**config.mk**
```make
export PLATFORM = ihp-sg13g2
export DESIGN_NAME = spis_intf
export DESIGN_NICKNAME = d
export VERILOG_FILES = /design/src/rtl/spis_intf.sv
export SDC_FILE = /design/constraint.sdc
export NUM_CORES = 1
export LEC_CHECK = 0
export BUFFER_PORTS_ARGS = -buffer_cell sg13g2_buf_4
export CAP_MARGIN = 10
export CORE_MARGIN = 22
export CORE_UTILIZATION = 59
export DETAILED_ROUTE_END_ITERATION = 16
export PLACE_DENSITY = 0.85
export SLEW_MARGIN = 5
export SYNTH_ARGS = -nofsm -noshare
export SYNTH_HDL_FRONTEND = slang
export SYNTH_SLANG_ARGS = --single-unit
```
**constraint.sdc**
```tcl
create_clock -name clk -period 3.4 [get_ports clk]
set_input_delay 0.85 -clock clk [delete_from_list [all_inputs] [get_ports clk]]
set_output_delay 0.85 -clock clk [all_outputs]
set_load 0.1 [all_outputs]
```
**src/rtl/spis_intf.sv**
```systemverilog
// Mode-0 SPI slave moving 32-bit words. The SPI pins are oversampled on clk through 2-flop synchronizers.
// Optional registered debug bus: define SPIS_DBG_EN.
module spis_intf (
    input  logic        clk,
    input  logic        rst,
    input  logic        sclk,
    input  logic        ss_n,
    input  logic        mosi,
    output logic        miso,
    output logic        miso_oe,
    input  logic [31:0] tx_rdata,
    output logic        tx_req,
    output logic [31:0] rx_wdata,
    output logic        rx_wvld,
    output logic        frame_start,
    output logic        frame_end,
    output logic        partial_err,
    output logic [13:0] word_cnt,
    output logic [31:0] dbg_bus0
);

    typedef enum logic [2:0] {
        IDLE  = 3'd0,
        LOAD  = 3'd1,
        SHIFT = 3'd2,
        END   = 3'd3
    } state_t;

    localparam logic [13:0] WORD_CNT_MAX = 14'h3FFF;

    logic        r_sclk_s1, r_sclk_s2, r_sclk_d;
    logic        r_ss_s1, r_ss_s2, r_ss_d;
    logic        r_mosi_s1, r_mosi_s2;
    logic [1:0]  r_warm;
    logic        r_armed;

    state_t      r_state, w_state_nxt;
    logic        w_start, w_load, w_rise, w_fall, w_abort, w_tx_reload;
    logic        w_ss_high, w_ss_fall, w_sclk_rise, w_sclk_fall;

    logic [31:0] r_tx_shift;
    logic [30:0] r_rx_shift;
    logic [4:0]  r_bit_cnt;
    logic [13:0] r_word_cnt;
    logic [31:0] r_rx_wdata;
    logic        r_miso_oe, r_tx_req, r_rx_wvld;
    logic        r_frame_start, r_frame_end, r_partial_err;

    // NOTE: every flop is assigned with <= so all of them sample pre-edge values in the same cycle.
    always_ff @(posedge clk) begin
        if (rst) begin
            r_sclk_s1 <= 1'b0;
            r_sclk_s2 <= 1'b0;
            r_sclk_d  <= 1'b0;
            r_ss_s1   <= 1'b1;
            r_ss_s2   <= 1'b1;
            r_ss_d    <= 1'b1;
            r_mosi_s1 <= 1'b0;
            r_mosi_s2 <= 1'b0;
            r_warm    <= 2'b00;
            r_armed   <= 1'b0;
        end else begin
            r_sclk_s1 <= sclk;
            r_sclk_s2 <= r_sclk_s1;
            r_sclk_d  <= r_sclk_s2;
            r_ss_s1   <= ss_n;
            r_ss_s2   <= r_ss_s1;
            r_ss_d    <= r_ss_s2;
            r_mosi_s1 <= mosi;
            r_mosi_s2 <= r_mosi_s1;
            r_warm    <= {r_warm[0], 1'b1};
            // The reset value of the ss_n chain is not a real sample. Frames may start only after a genuine high.
            if (r_warm[1] && r_ss_s2) begin
                r_armed <= 1'b1;
            end
        end
    end

    assign w_ss_high   = r_ss_s2;
    assign w_ss_fall   = r_ss_d & ~r_ss_s2 & r_armed;
    assign w_sclk_rise = r_sclk_s2 & ~r_sclk_d;
    assign w_sclk_fall = ~r_sclk_s2 & r_sclk_d;

    always_ff @(posedge clk) begin
        if (rst) begin
            r_state <= IDLE;
        end else begin
            r_state <= w_state_nxt;
        end
    end

    // NOTE: every output of this block gets a default first, so no path can infer a latch.
    always_comb begin
        w_state_nxt = r_state;
        w_start     = 1'b0;
        w_load      = 1'b0;
        w_rise      = 1'b0;
        w_fall      = 1'b0;
        w_abort     = 1'b0;
        case (r_state)
            IDLE: begin
                if (w_ss_fall) begin
                    w_state_nxt = LOAD;
                    w_start     = 1'b1;
                end
            end
            LOAD: begin
                if (w_ss_high) begin
                    w_state_nxt = END;
                    w_abort     = 1'b1;
                end else begin
                    w_state_nxt = SHIFT;
                    w_load      = 1'b1;
                end
            end
            SHIFT: begin
                // Deselect wins over an sclk edge seen in the same cycle.
                if (w_ss_high) begin
                    w_state_nxt = END;
                    w_abort     = 1'b1;
                end else begin
                    w_rise = w_sclk_rise;
                    w_fall = w_sclk_fall;
                end
            end
            END: begin
                w_state_nxt = IDLE;
            end
            default: begin
                w_state_nxt = IDLE;
            end
        endcase
    end

    assign w_tx_reload = w_fall && (r_bit_cnt == 5'd0) && (r_word_cnt != 14'd0);

    always_ff @(posedge clk) begin
        if (rst) begin
            r_tx_shift    <= '0;
            r_rx_shift    <= '0;
            r_bit_cnt     <= '0;
            r_word_cnt    <= '0;
            r_rx_wdata    <= '0;
            r_miso_oe     <= 1'b0;
            r_tx_req      <= 1'b0;
            r_rx_wvld     <= 1'b0;
            r_frame_start <= 1'b0;
            r_frame_end   <= 1'b0;
            r_partial_err <= 1'b0;
        end else begin
            r_tx_req      <= 1'b0;
            r_rx_wvld     <= 1'b0;
            r_frame_start <= w_start;
            r_frame_end   <= w_abort;
            r_partial_err <= w_abort && (r_state == SHIFT) && (r_bit_cnt != 5'd0);

            if (r_state == LOAD) begin
                r_bit_cnt  <= '0;
                r_word_cnt <= '0;
                r_rx_shift <= '0;
            end

            if (w_load || w_tx_reload) begin
                r_tx_shift <= tx_rdata;
                r_tx_req   <= 1'b1;
            end else if (w_fall) begin
                r_tx_shift <= {r_tx_shift[30:0], 1'b0};
            end

            if (w_load) begin
                r_miso_oe <= 1'b1;
            end

            if (w_rise) begin
                r_rx_shift <= {r_rx_shift[29:0], r_mosi_s2};
                r_bit_cnt  <= r_bit_cnt + 5'd1;
                if (r_bit_cnt == 5'd31) begin
                    r_rx_wdata <= {r_rx_shift, r_mosi_s2};
                    r_rx_wvld  <= 1'b1;
                    if (r_word_cnt != WORD_CNT_MAX) begin
                        r_word_cnt <= r_word_cnt + 14'd1;
                    end
                end
            end

            // Leaving END drops the drive. The partial rx word is simply abandoned.
            if (r_state == END) begin
                r_tx_shift <= '0;
                r_miso_oe  <= 1'b0;
            end
        end
    end

    assign miso        = r_tx_shift[31];
    assign miso_oe     = r_miso_oe;
    assign tx_req      = r_tx_req;
    assign rx_wdata    = r_rx_wdata;
    assign rx_wvld     = r_rx_wvld;
    assign frame_start = r_frame_start;
    assign frame_end   = r_frame_end;
    assign partial_err = r_partial_err;
    assign word_cnt    = r_word_cnt;

`ifdef SPIS_DBG_EN
    logic [31:0] r_dbg;

    always_ff @(posedge clk) begin
        if (rst) begin
            r_dbg <= '0;
        end else begin
            r_dbg <= {1'b0, r_state, r_word_cnt, 9'b0, r_bit_cnt};
        end
    end

    assign dbg_bus0 = r_dbg;
`else
    assign dbg_bus0 = 32'h0;
`endif

endmodule

```
== Yosys cells after proc, flatten, opt, wreduce, memory -nomap -nowiden ==
Cells that the tools add are included.
Cells by class
  add/subtract/negate cells: 2
  multiply operators: 0
  div/mod/pow operators: 0
  order comparisons: 0
  equal/unequal tests: 7
  shifts and indexed selects: 0
  mux-type cells: 26
  bitwise logic cells: 9
  reduce and logical (&&, ||, !) cells: 18
Operator list (count)
  32-bit two-way mux: 2
  31-bit two-way mux: 2
  14-bit two-way mux: 4
  14-bit by 1-bit adder with 14-bit output, second input constant: 1
  14-bit inequality test, second input constant: 1
  14-bit nonzero test: 1
  1-bit two-way mux: 13
  5-bit two-way mux: 2
  3-bit one-hot mux with 3 select lines: 1
  2-bit OR reduction: 4
  3-bit by 2-bit equality test with 1-bit output, second input constant: 2
  3-bit two-way mux: 2
  5-bit by 1-bit adder with 5-bit output, second input constant: 1
  5-bit equality test, second input constant: 1
  1-bit logical AND: 5
  5-bit zero test: 1
  1-bit NOT: 5
  5-bit nonzero test: 1
  1-bit bitwise AND: 4
  2-bit inequality test, second input constant: 2
  2-bit AND reduction: 2
  2-bit nonzero test: 2
  3-bit by 1-bit equality test with 1-bit output, second input constant: 1
  3-bit zero test: 1
  1-bit logical OR: 1
Word-level totals
  register bits: 134
  latch bits: 0
  memory bits (writable): 0
  ROM bits: 0
  input port bits: 37
  output and inout bits: 85
  logic and storage cells: 85
  memories kept: 0

== Depth between registers and ports, before layout ==
Gate-level depths: netlist of run 1.
  depth after elaboration: 8
  mapped depth: 9
  mapped depth without buffers: 5

== Worst setup path before layout of run 1 ==
OpenSTA, ideal clock, no wires.
  kind: input -> register
  from: input rst
  to: register r_bit_cnt[1]
  library setup time: 0.129 ns
  arrival: 1.415 ns
  data required time: 3.271 ns
  slack: 1.856 ns
  cell stages on the path: 4
  path buffers: 3
  cells stage by stage: buf_2 > buf_8 > dlygate4sd2_1 > a21oi_1
RTL lines
  start: declaration: RTL line 5  | input logic rst,
  end signal: assignment: RTL line 176  | r_bit_cnt <= r_bit_cnt + 5'd1;
  end: declaration: RTL line 43  | logic [4:0] r_bit_cnt;
No word-level cell between the ends.

== Final worst setup path of run 1 ==
  from: register r_bit_cnt[4]
  to: register r_tx_shift[23]
On the way
  longest elaborated chain between the ends: 5
  elaborated cells on any way between the ends: 6
  those cells by class: mux (1); reduce/logical (5)
Ends and longest elaborated chain
  5-bit zero test *: RTL line 135  | assign w_tx_reload = w_fall && (r_bit_cnt == 5'd0) && (r_word_cnt != 14'd0);
  1-bit logical AND * (2 in a row): RTL line 135
  1-bit logical OR *: RTL line 163  | if (w_load || w_tx_reload) begin
  32-bit two-way mux or 2-bit nonzero test (tied branches)
  end signal: assignment: RTL line 164  | r_tx_shift <= tx_rdata;
  end signal: assignment: RTL line 167  | r_tx_shift <= {r_tx_shift[30:0], 1'b0};
  end: declaration: RTL line 41  | logic [31:0] r_tx_shift;
Mark *: on every way between the ends. The rest lies on a longest branch, timed or not.
A chain may end at the register's enable or synchronous reset.

==> results of run 1 <==
[critical path, stage by stage, from the launching register on]
cell and delay [ns]:
dfrbpq_1 0.24, nor4_1 0.20, nor2b_2 0.18, and4_1 0.26, buf_1 0.18, buf_1 0.17
buf_1 0.16, buf_1 0.18, o21ai_1 0.11, a21oi_1 0.10
[cell usage after synthesis, types with 5 or more instances]
cell type	instances	area, µm²
a21oi_2	31	450
nor3_1	5	45.4
dfrbpq_1	133	6520
nand2_1	88	639
nand2_2	30	327
o21ai_1	89	807
buf_2	14	127
buf_4	13	189
buf_1	58	421
nor2_1	22	160
buf_8	12	283
nand3_1	37	336
a21oi_1	116	1050
nand4_1	6	65.3
inv_1	8	43.5
nor4_1	9	98.0
and2_1	6	54.4
nor2b_1	38	345
[per-stage QoR]
step	hold WS, ns	std cells	power [mW]
6_report	0.258	1030	4.28
5_1_grt	0.261	1030	4.38
4_1_cts	0.258	1030	4.29
3_5_place_dp	0.250	976	2.33
3_3_place_gp	0.248	976	2.32
2_1_floorplan	0.246	913	2.30
[flip-flops by register name (all words and copies together), names as in the netlist, 2 cells and up]
signal,count
r_warm,2
word_cnt,14
r_state,2
r_bit_cnt,5
r_rx_shift,31
r_tx_shift,32
rx_wdata,32
[metal layers]
metal   vias up  track usage
Metal2     2639        0.245
Metal3      193        0.131
Metal5        -            0
Metal4        4      0.00162
Metal1     3037            -
[power by group through the flow]
stage | combinational, mW | clock [mW] | sequential (mW)
floorplan | 0.139 | 0 | 2.16
global placement | 0.167 | 0 | 2.16
detailed placement | 0.169 | 0 | 2.16
CTS | 0.170 | 1.98 | 2.14
global route | 0.189 | 2.05 | 2.14
finish | 0.176 | 1.97 | 2.14
[final cells by class]
type                            instances  area, µm²  share of cell area
Timing Repair Buffer                  164       1840               0.116
Tie cell                              165       1200              0.0754
Clock buffer                           49       1500              0.0948
Multi-Input combinational cell        505       4740               0.299
Clock inverter                          5       27.2             0.00171
Inverter                                9       50.8             0.00320
Sequential cell                       133       6520               0.410
[placed cells by master (no fill, tap or decap), drive strengths merged]
cell type	count
a221oi	2
nor3	8
nand3	37
nor2b	40
and4	5
nor2	24
o21ai	89
and3	1
dfrbpq	133
mux2	1
nand2b	2
nor4	9
buf	213
or2	3
nand3b	3
inv	14
and2	6
nand2	118
a21o	1
a22oi	2
tielo	32
or3	1
a21oi	147
tiehi	133
nand4	6
[worst min-delay path by stage]
stage / startpoint / endpoint / slack [ns] / depth (start not counted)
after global routing: r_sclk_s1$_SDFF_PP0_ / r_sclk_s2$_SDFF_PP0_ / 0.26 / 1
final: r_mosi_s1$_SDFF_PP0_ / r_mosi_s2$_SDFF_PP0_ / 0.26 / 1
after detailed placement: r_mosi_s1$_SDFF_PP0_ / r_mosi_s2$_SDFF_PP0_ / 0.25 / 1
after global placement: r_warm[0]$_DFF_P_ / r_warm[1]$_SDFF_PP0_ / 0.25 / 1
after CTS: r_mosi_s1$_SDFF_PP0_ / r_mosi_s2$_SDFF_PP0_ / 0.26 / 1
after floorplan: r_mosi_s1$_SDFF_PP0_ / r_mosi_s2$_SDFF_PP0_ / 0.25 / 1
[logic make-up after synthesis]
group | synth area share
muxes | 0.00145
and+or+nand+nor | 0.188
DFF | 0.522
AOI/OAI and AO/OA | 0.190
buffers and inverters | 0.0977
other | 0.00116
==> run summary, run 1 <==
outcome = finished with violations
failing checks = fanout limit
RSZ-0062 raised after global routing = false
WL Metal4 = 855 µm
final worst slack = 1.48 ns
Seq pwr share = 0.500
number of buffers created by CTS = 49
CTS sink cnt = 133
Worst Setup SP = r_bit_cnt[4]$_SDFFE_PP0P_
CP max FO = 8
Die Height = 190 µm
fin area = 0.0159 mm²
Mapped Area = 0.0125 mm²
Comb pwr share = 0.041
timing endpoint of the critical path = r_tx_shift[23]$_SDFFE_PP0P_
max-fanout violation count = 1
Clock power frac = 0.459
Tap Cells = 0
Worst Path Required = 3.62 ns
antenna diode count = 0
worst min path class = reg -> reg
Rows = 38
Critical Path Source Type = register
vias in the first global route = 5,923
total core area = 0.0208 mm²
period utilization = 0.563
DP Worst Slack = 1.21 ns
uppermost layer routed = Metal5
Max Cap Viol = 0
leak pwr = 420 nW
DPL Wire Length = 17.8 mm
post-place instance area = 0.0143 mm²
largest net degree at the start of global routing = 17
fillcell total = 901
Layout Nets = 1,064
Layout area overhead = 27.1%
Clk Latency, worst-skew pair = 0.37 ns
Fmax achieved = 522 MHz
R2R Setup Slk = 1.48 ns
R2R Path End = r_tx_shift[23]$_SDFFE_PP0P_
Post-CTS Hold Buffers = 0
sequential-to-total area share from yosys stat = 0.522
share of layout cells above drive strength 1 = 0.203
first-pass GRT wire length = 38.5 mm
Final Max Slew Viols = 0
gr usage total = 0.0911
Initial Util = 0.600
fin crit period = 1.92 ns
Longest Clk Path Bufs = 3
Worst setup EP type = register
Setup TNS = 0 ns
total wire length = 24.0 mm
Slew HR = 0.761
Synth Area per Inst = 16.7 µm²
io pins = 122
Synth cell types = 37
power per cell area = 270 mW/mm²
initial antenna violation count = 0
DR pass1 iterations = 4
Die Area = 0.0359 mm²
Worst Skew = 0.00851 ns
Synth Register Bits = 133
Net Switching = 0.715 mW
gpl congestion = 0.520
Synth Instances = 750
Metal3 wire length = 9.81 mm
Final Util = 0.762
Hold Vio Cnt, Final = 0
worst slew pin tran = 0.600 ns
post-CTS setup repair buffer count = 0
Synth Warn # = 1
Data arrival, critical path = 2.14 ns
drt drc = 0
vias per cell = 5.70
Resized cells post-CTS = 0
Metal2 Wirelength = 13.4 mm
grt ovf = 0
number of I/O port buffers = 89
Setup-failing EPs final = 0
number of nets still failing antenna checks after routing = 0
vias = 5,873
RR Startpoint = r_bit_cnt[4]$_SDFFE_PP0P_
Int Pwr = 3.57 mW
die width = 190 µm
switching share of power = 0.167
H-tree depth = 5
Root Buffer = buf_8
Main synth FF type = dfrbpq_1
clock-pin slew on the worst setup and hold paths = 0.02 ns
DR WL/cell = 23.3 µm
VDD IR max = 2.97 mV
R2R cell count = 9
critical path class = reg -> reg
CTS tree = built
initial DRC count = 374
(Power assumes the default switching activity.)
==> run 2, diff against run 1 <==
--- a/config.mk
+++ b/config.mk
@@ -8,9 +8,9 @@
 export BUFFER_PORTS_ARGS = -buffer_cell sg13g2_buf_4
 export CAP_MARGIN = 10
 export CORE_MARGIN = 22
-export CORE_UTILIZATION = 59
+export CORE_UTILIZATION = 57
 export DETAILED_ROUTE_END_ITERATION = 16
-export PLACE_DENSITY = 0.85
+export PLACE_DENSITY = 0.82
 export SLEW_MARGIN = 5
 export SYNTH_ARGS = -nofsm -noshare
 export SYNTH_HDL_FRONTEND = slang
==> constraint.sdc (replaced) <==
create_clock -name clk -period 1.9 [get_ports clk]
set_input_delay 0.475 -clock clk [delete_from_list [all_inputs] [get_ports clk]]
set_output_delay 0.475 -clock clk [all_outputs]
set_load 0.1 [all_outputs]
==> run 2 against run 1 <==
Against the previous run:
- the run still ends with fanout limit unresolved
- clock-buffer cell count is the same
- die area grew 2.7%
- critical endpoint is now r_tx_shift[19]$_SDFFE_PP0P_
- clock power grew 79%
==> run summary, run 2 (synthesis gave the netlist of run 1 again) <==
post-route insts no fill = 1,037
DR WL/cell = 22.8 µm
io pins = 122
CTS sink cnt = 133
number of I/O port buffers = 89
drt drc = 0
power per cell area = 481 mW/mm²
Resized cells post-CTS = 0
worst slew pin tran = 0.448 ns
Rows = 38
Worst setup EP type = register
leak pwr = 437 nW
H-tree depth = 5
Final Util = 0.751
DPL Wire Length = 17.8 mm
vias per cell = 5.49
GR peak layer = Metal2
Slew HR = 0.821
number of nets still failing antenna checks after routing = 0
period utilization = 0.820
Worst Skew = 0.00680 ns
Tap Cells = 0
Die Height = 192 µm
Post-CTS Hold Buffers = 0
clock-pin slew on the worst setup and hold paths = 0.02 ns
RSZ-0062 raised after global routing = false
Initial Util = 0.588
Worst path max stage delay = 0.41 ns
largest net degree at the start of global routing = 17
vias = 5,698
Worst Setup SP = r_bit_cnt[4]$_SDFFE_PP0P_
share of layout cells above drive strength 1 = 0.213
gpl congestion = 0.531
post-CTS setup repair buffer count = 0
commonest cells after routing, fill and taps aside = 133 x dfrbpq_1, 133 x tiehi, 116 x a21oi_1, 89 x o21ai_1, 89 x buf_4
initial DRC count = 359
failing checks = fanout limit
RR Startpoint = r_bit_cnt[4]$_SDFFE_PP0P_
DR pass1 iterations = 4
hold_sp = r_sclk_s1$_SDFF_PP0_
grt ovf = 0
total wire length = 23.7 mm
Longest Clk Path Bufs = 3
CTS tree = built
first-pass GRT wire length = 37.8 mm
Post-Place Cells = 983
Worst Path Required = 2.14 ns
grt Metal4 use = 0.000612
initial antenna violation count = 0
grt Metal2 use = 0.235
vias in the first global route = 5,832
Critical Path Source Type = register
Slowest-stage cell, CP = nand4_1
Setup-failing EPs final = 0
critical path class = reg -> reg
Layout Nets = 1,071
Top cell by count, worst path = a21oi_1
fin area = 0.0159 mm²
CP max FO = 8
Max Cap Viol = 0
Data arrival, critical path = 1.79 ns
grt Metal3 use = 0.130
max-fanout violation count = 1
Clk Latency, worst-skew pair = 0.36 ns
Setup TNS = 0 ns
outcome = finished with violations
total core area = 0.0212 mm²
number of buffers created by CTS = 49
Fmax achieved = 642 MHz
gr usage total = 0.0882
Final Max Slew Viols = 0
antenna diode count = 0
worst min path class = reg -> reg
Root Buffer = buf_8
VDD IR max = 5.67 mV
fillcell total = 954
Layout area overhead = 27.6%
Die Area = 0.0369 mm²
ordered list of cells on the worst path = nor4_1 -> nor2b_2 -> nand4_1 -> buf_1 -> a21oi_1 -> a21oi_1
fin crit period = 1.56 ns
Hold Vio Cnt, Final = 0
post-place instance area = 0.0144 mm²
die width = 192 µm
==> run 2: changes by cell type in the layout (fill, tap and decap cells not counted), sizes merged <==
cell and change:
buf +7
==> run 2: worst paths after layout <==
kind | end | slack [ns] | cells after the start
worst max-delay path | r_tx_shift[19]$_SDFFE_PP0P_ | 0.34 | 6
worst max register to register | r_tx_shift[19]$_SDFFE_PP0P_ | 0.34 | 6
worst min register to register | r_sclk_s2$_SDFF_PP0_ | 0.26 | 1
worst min-delay path | r_sclk_s2$_SDFF_PP0_ | 0.26 | 1
==> run 2: power breakdown <==
part / total (mW) / switching, mW / internal, mW
clock network: 3.52 / 1.02 / 2.50
registers: 3.83 / 0.0105 / 3.82
logic: 0.317 / 0.247 / 0.0693
total: 7.66 / 1.27 / 6.39
==> run 2: worst max-delay path, delay by kind of cell (launching register included) <==
kind	cells	cell delay (ns)
and+or+nand+nor	3	0.75
DFF	1	0.25
buffers and inverters	1	0.25
AOI/OAI and AO/OA	2	0.19
==> run 2: area by class of cell <==
| class | instances | area [µm²] | area share |
|---|---|---|---|
| Clock buffer | 49 | 1500 | 0.0943 |
| Tie cell | 165 | 1200 | 0.0751 |
| Multi-Input combinational cell | 505 | 4740 | 0.297 |
| Timing Repair Buffer | 171 | 1910 | 0.120 |
| Sequential cell | 133 | 6520 | 0.409 |
| Clock inverter | 5 | 27.2 | 0.00171 |
| Inverter | 9 | 50.8 | 0.00319 |
==> run 2: stage by stage <==
stage	hold WS, ns	worst slack [ns]	power (mW)
after global routing	0.239	0.194	7.86
after floorplan	0.246	0.409	4.11
after global placement	0.248	0.413	4.16
after detailed placement	0.250	0.360	4.16
final	0.256	0.342	7.66
after CTS	0.244	0.347	7.68
==> run 2: metal layers <==
layer	wire (µm)	part of all wire
Metal5	0	0
Metal4	543	0.023
Metal3	9910	0.42
Metal2	13200	0.56
==> run 3, diff against run 2 <==
--- a/config.mk
+++ b/config.mk
@@ -8,9 +8,9 @@
 export BUFFER_PORTS_ARGS = -buffer_cell sg13g2_buf_4
 export CAP_MARGIN = 10
 export CORE_MARGIN = 22
-export CORE_UTILIZATION = 57
+export CORE_UTILIZATION = 51
 export DETAILED_ROUTE_END_ITERATION = 16
-export PLACE_DENSITY = 0.82
+export PLACE_DENSITY = 0.78
 export SLEW_MARGIN = 5
 export SYNTH_ARGS = -nofsm -noshare
 export SYNTH_HDL_FRONTEND = slang
==> constraint.sdc (replaced) <==
create_clock -name clk -period 1.35 [get_ports clk]
set_input_delay 0.3375 -clock clk [delete_from_list [all_inputs] [get_ports clk]]
set_output_delay 0.3375 -clock clk [all_outputs]
set_load 0.1 [all_outputs]
==> run 3 against run 2 <==
Against the previous run:
- fmax rose by 21%
- largest power group unchanged
- the flow still finishes with violations (fanout limit)
- worst hold slack got worse by 0.12 ns
- critical endpoint is now r_tx_shift[23]$_SDFFE_PP0P_
- critical path depth rose by 2
- sequential share of layout area fell by 1.6 points
- routed wire length rose by 3.9%
- sequential cell count did not move
- clock skew rose by 0.0030 ns
- combinational power rose by 47%
- first-iteration DRC count fell by 11%
==> run summary, run 3 (synthesis gave the netlist of run 1 again) <==
outcome = finished with violations
failing checks = fanout limit
Post-CTS Hold Buffers = 0
Setup-failing EPs final = 0
worst slew pin tran = 0.317 ns
Layout Nets = 1,118
die width = 201 µm
initial antenna violation count = 0
Rows = 41
number of I/O port buffers = 89
WL Metal4 = 787 µm
Fmax achieved = 779 MHz
gr usage total = 0.0829
Root Buffer = buf_8
total wire length = 24.6 mm
drt drc = 0
Slew HR = 0.874
Worst Skew = 0.00983 ns
leak pwr = 591 nW
worst min path class = in -> reg
vias = 5,825
R2R cell count = 8
Hold Vio Cnt, Final = 0
Clk Latency, worst-skew pair = 0.37 ns
Slowest-stage cell, CP = and4_2
Initial Util = 0.517
largest net degree at the start of global routing = 17
Final Max Slew Viols = 0
Die Area = 0.0402 mm²
Tap Cells = 0
Setup TNS = 0 ns
io pins = 122
Critical Path Source Type = register
ordered list of cells on the worst path = nor4_1 -> nor2b_2 -> buf_1 -> and4_2 -> buf_8 -> buf_4 -> o21ai_1 -> a21oi_1
CTS tree = built
grt Metal2 use = 0.216
DR WL/cell = 22.6 µm
initial DRC count = 318
clock-pin slew on the worst setup and hold paths = 0.02 ns
Post-Place Cells = 1,020
total chip power = 10.8 mW
hold path depth = 2
gpl congestion = 0.511
CP Depth = 8
CTS sink cnt = 133
vias per cell = 5.36
H-tree depth = 5
VDD IR max = 10.6 mV
total core area = 0.0242 mm²
period utilization = 0.951
Max Cap Viol = 0
Worst Path Required = 1.58 ns
fin area = 0.0166 mm²
Die Height = 201 µm
power per cell area = 653 mW/mm²
DP Worst Slack = -0.00158 ns
Final Util = 0.687
commonest non-fill, non-tap cell in the layout = tiehi
grt Metal4 use = 0.00169
Worst setup EP type = register
number of nets still failing antenna checks after routing = 0
number of buffers created by CTS = 49
commonest cells after routing, fill and taps aside = 133 x tiehi, 128 x dfrbpq_1, 116 x a21oi_1, 101 x buf_4, 89 x o21ai_1
critical path class = reg -> reg
share of layout cells above drive strength 1 = 0.245
post-route insts no fill = 1,086
post-place instance area = 0.0149 mm²
Longest Clk Path Bufs = 3
final worst slack = 0.0664 ns
Worst path max stage delay = 0.22 ns
fin crit period = 1.28 ns
worst path bufs/invs = 3
Metal2 Wirelength = 13.7 mm
first-pass GRT wire length = 38.9 mm
DPL Wire Length = 18.3 mm
vias in the first global route = 6,125
Data arrival, critical path = 1.52 ns
CP max FO = 8
GR peak layer = Metal2
Layout area overhead = 32.9%
DR pass1 iterations = 4
antenna diode count = 0
RSZ-0062 raised after global routing = true
max-fanout violation count = 1
hold_ws = 0.137 ns
CP delay by family, top = simple AND/OR/NAND/NOR gates
Metal3 wire length = 10.1 mm
grt ovf = 0
grt Metal3 use = 0.125
[run 3: layout make-up]
type | count | area (µm²)
Clock inverter | 5 | 27.2
Timing Repair Buffer | 218 | 2510
Clock buffer | 51 | 1520
Tie cell | 165 | 1200
Multi-Input combinational cell | 505 | 4780
Inverter | 9 | 50.8
Sequential cell | 133 | 6520
Fill cell | 1162 | 7580
[run 3: layer usage]
layer | vias up | part of all wire
Metal1 | 3148 | -
Metal2 | 2555 | 0.56
Metal3 | 122 | 0.41
Metal4 | 0 | 0.032
Metal5 | - | 0
[run 3: final timing paths]
check                                               start                           to  slack [ns]
worst max-delay path            r_bit_cnt[3]$_SDFFE_PP0P_  r_tx_shift[23]$_SDFFE_PP0P_        0.07
worst min-delay path                                 mosi         r_mosi_s1$_SDFF_PP0_        0.14
worst max register to register  r_bit_cnt[3]$_SDFFE_PP0P_  r_tx_shift[23]$_SDFFE_PP0P_        0.07
worst min register to register          r_warm[0]$_DFF_P_         r_warm[1]$_SDFF_PP0_        0.26
[run 3: timing repair]
action / 4_1_cts / 5_1_grt
resized for setup: 0 / 20
setup buffers: 1 / 9
pin swaps: 1 / 5
endpoints found under the setup margin: 5 / 87
[run 3: power by group]
part           total (mW)  internal, mW  switching, mW
clock                4.99          3.53           1.46
sequential           5.39          5.38         0.0128
combinational       0.465         0.111          0.353
total                10.8          9.02           1.82
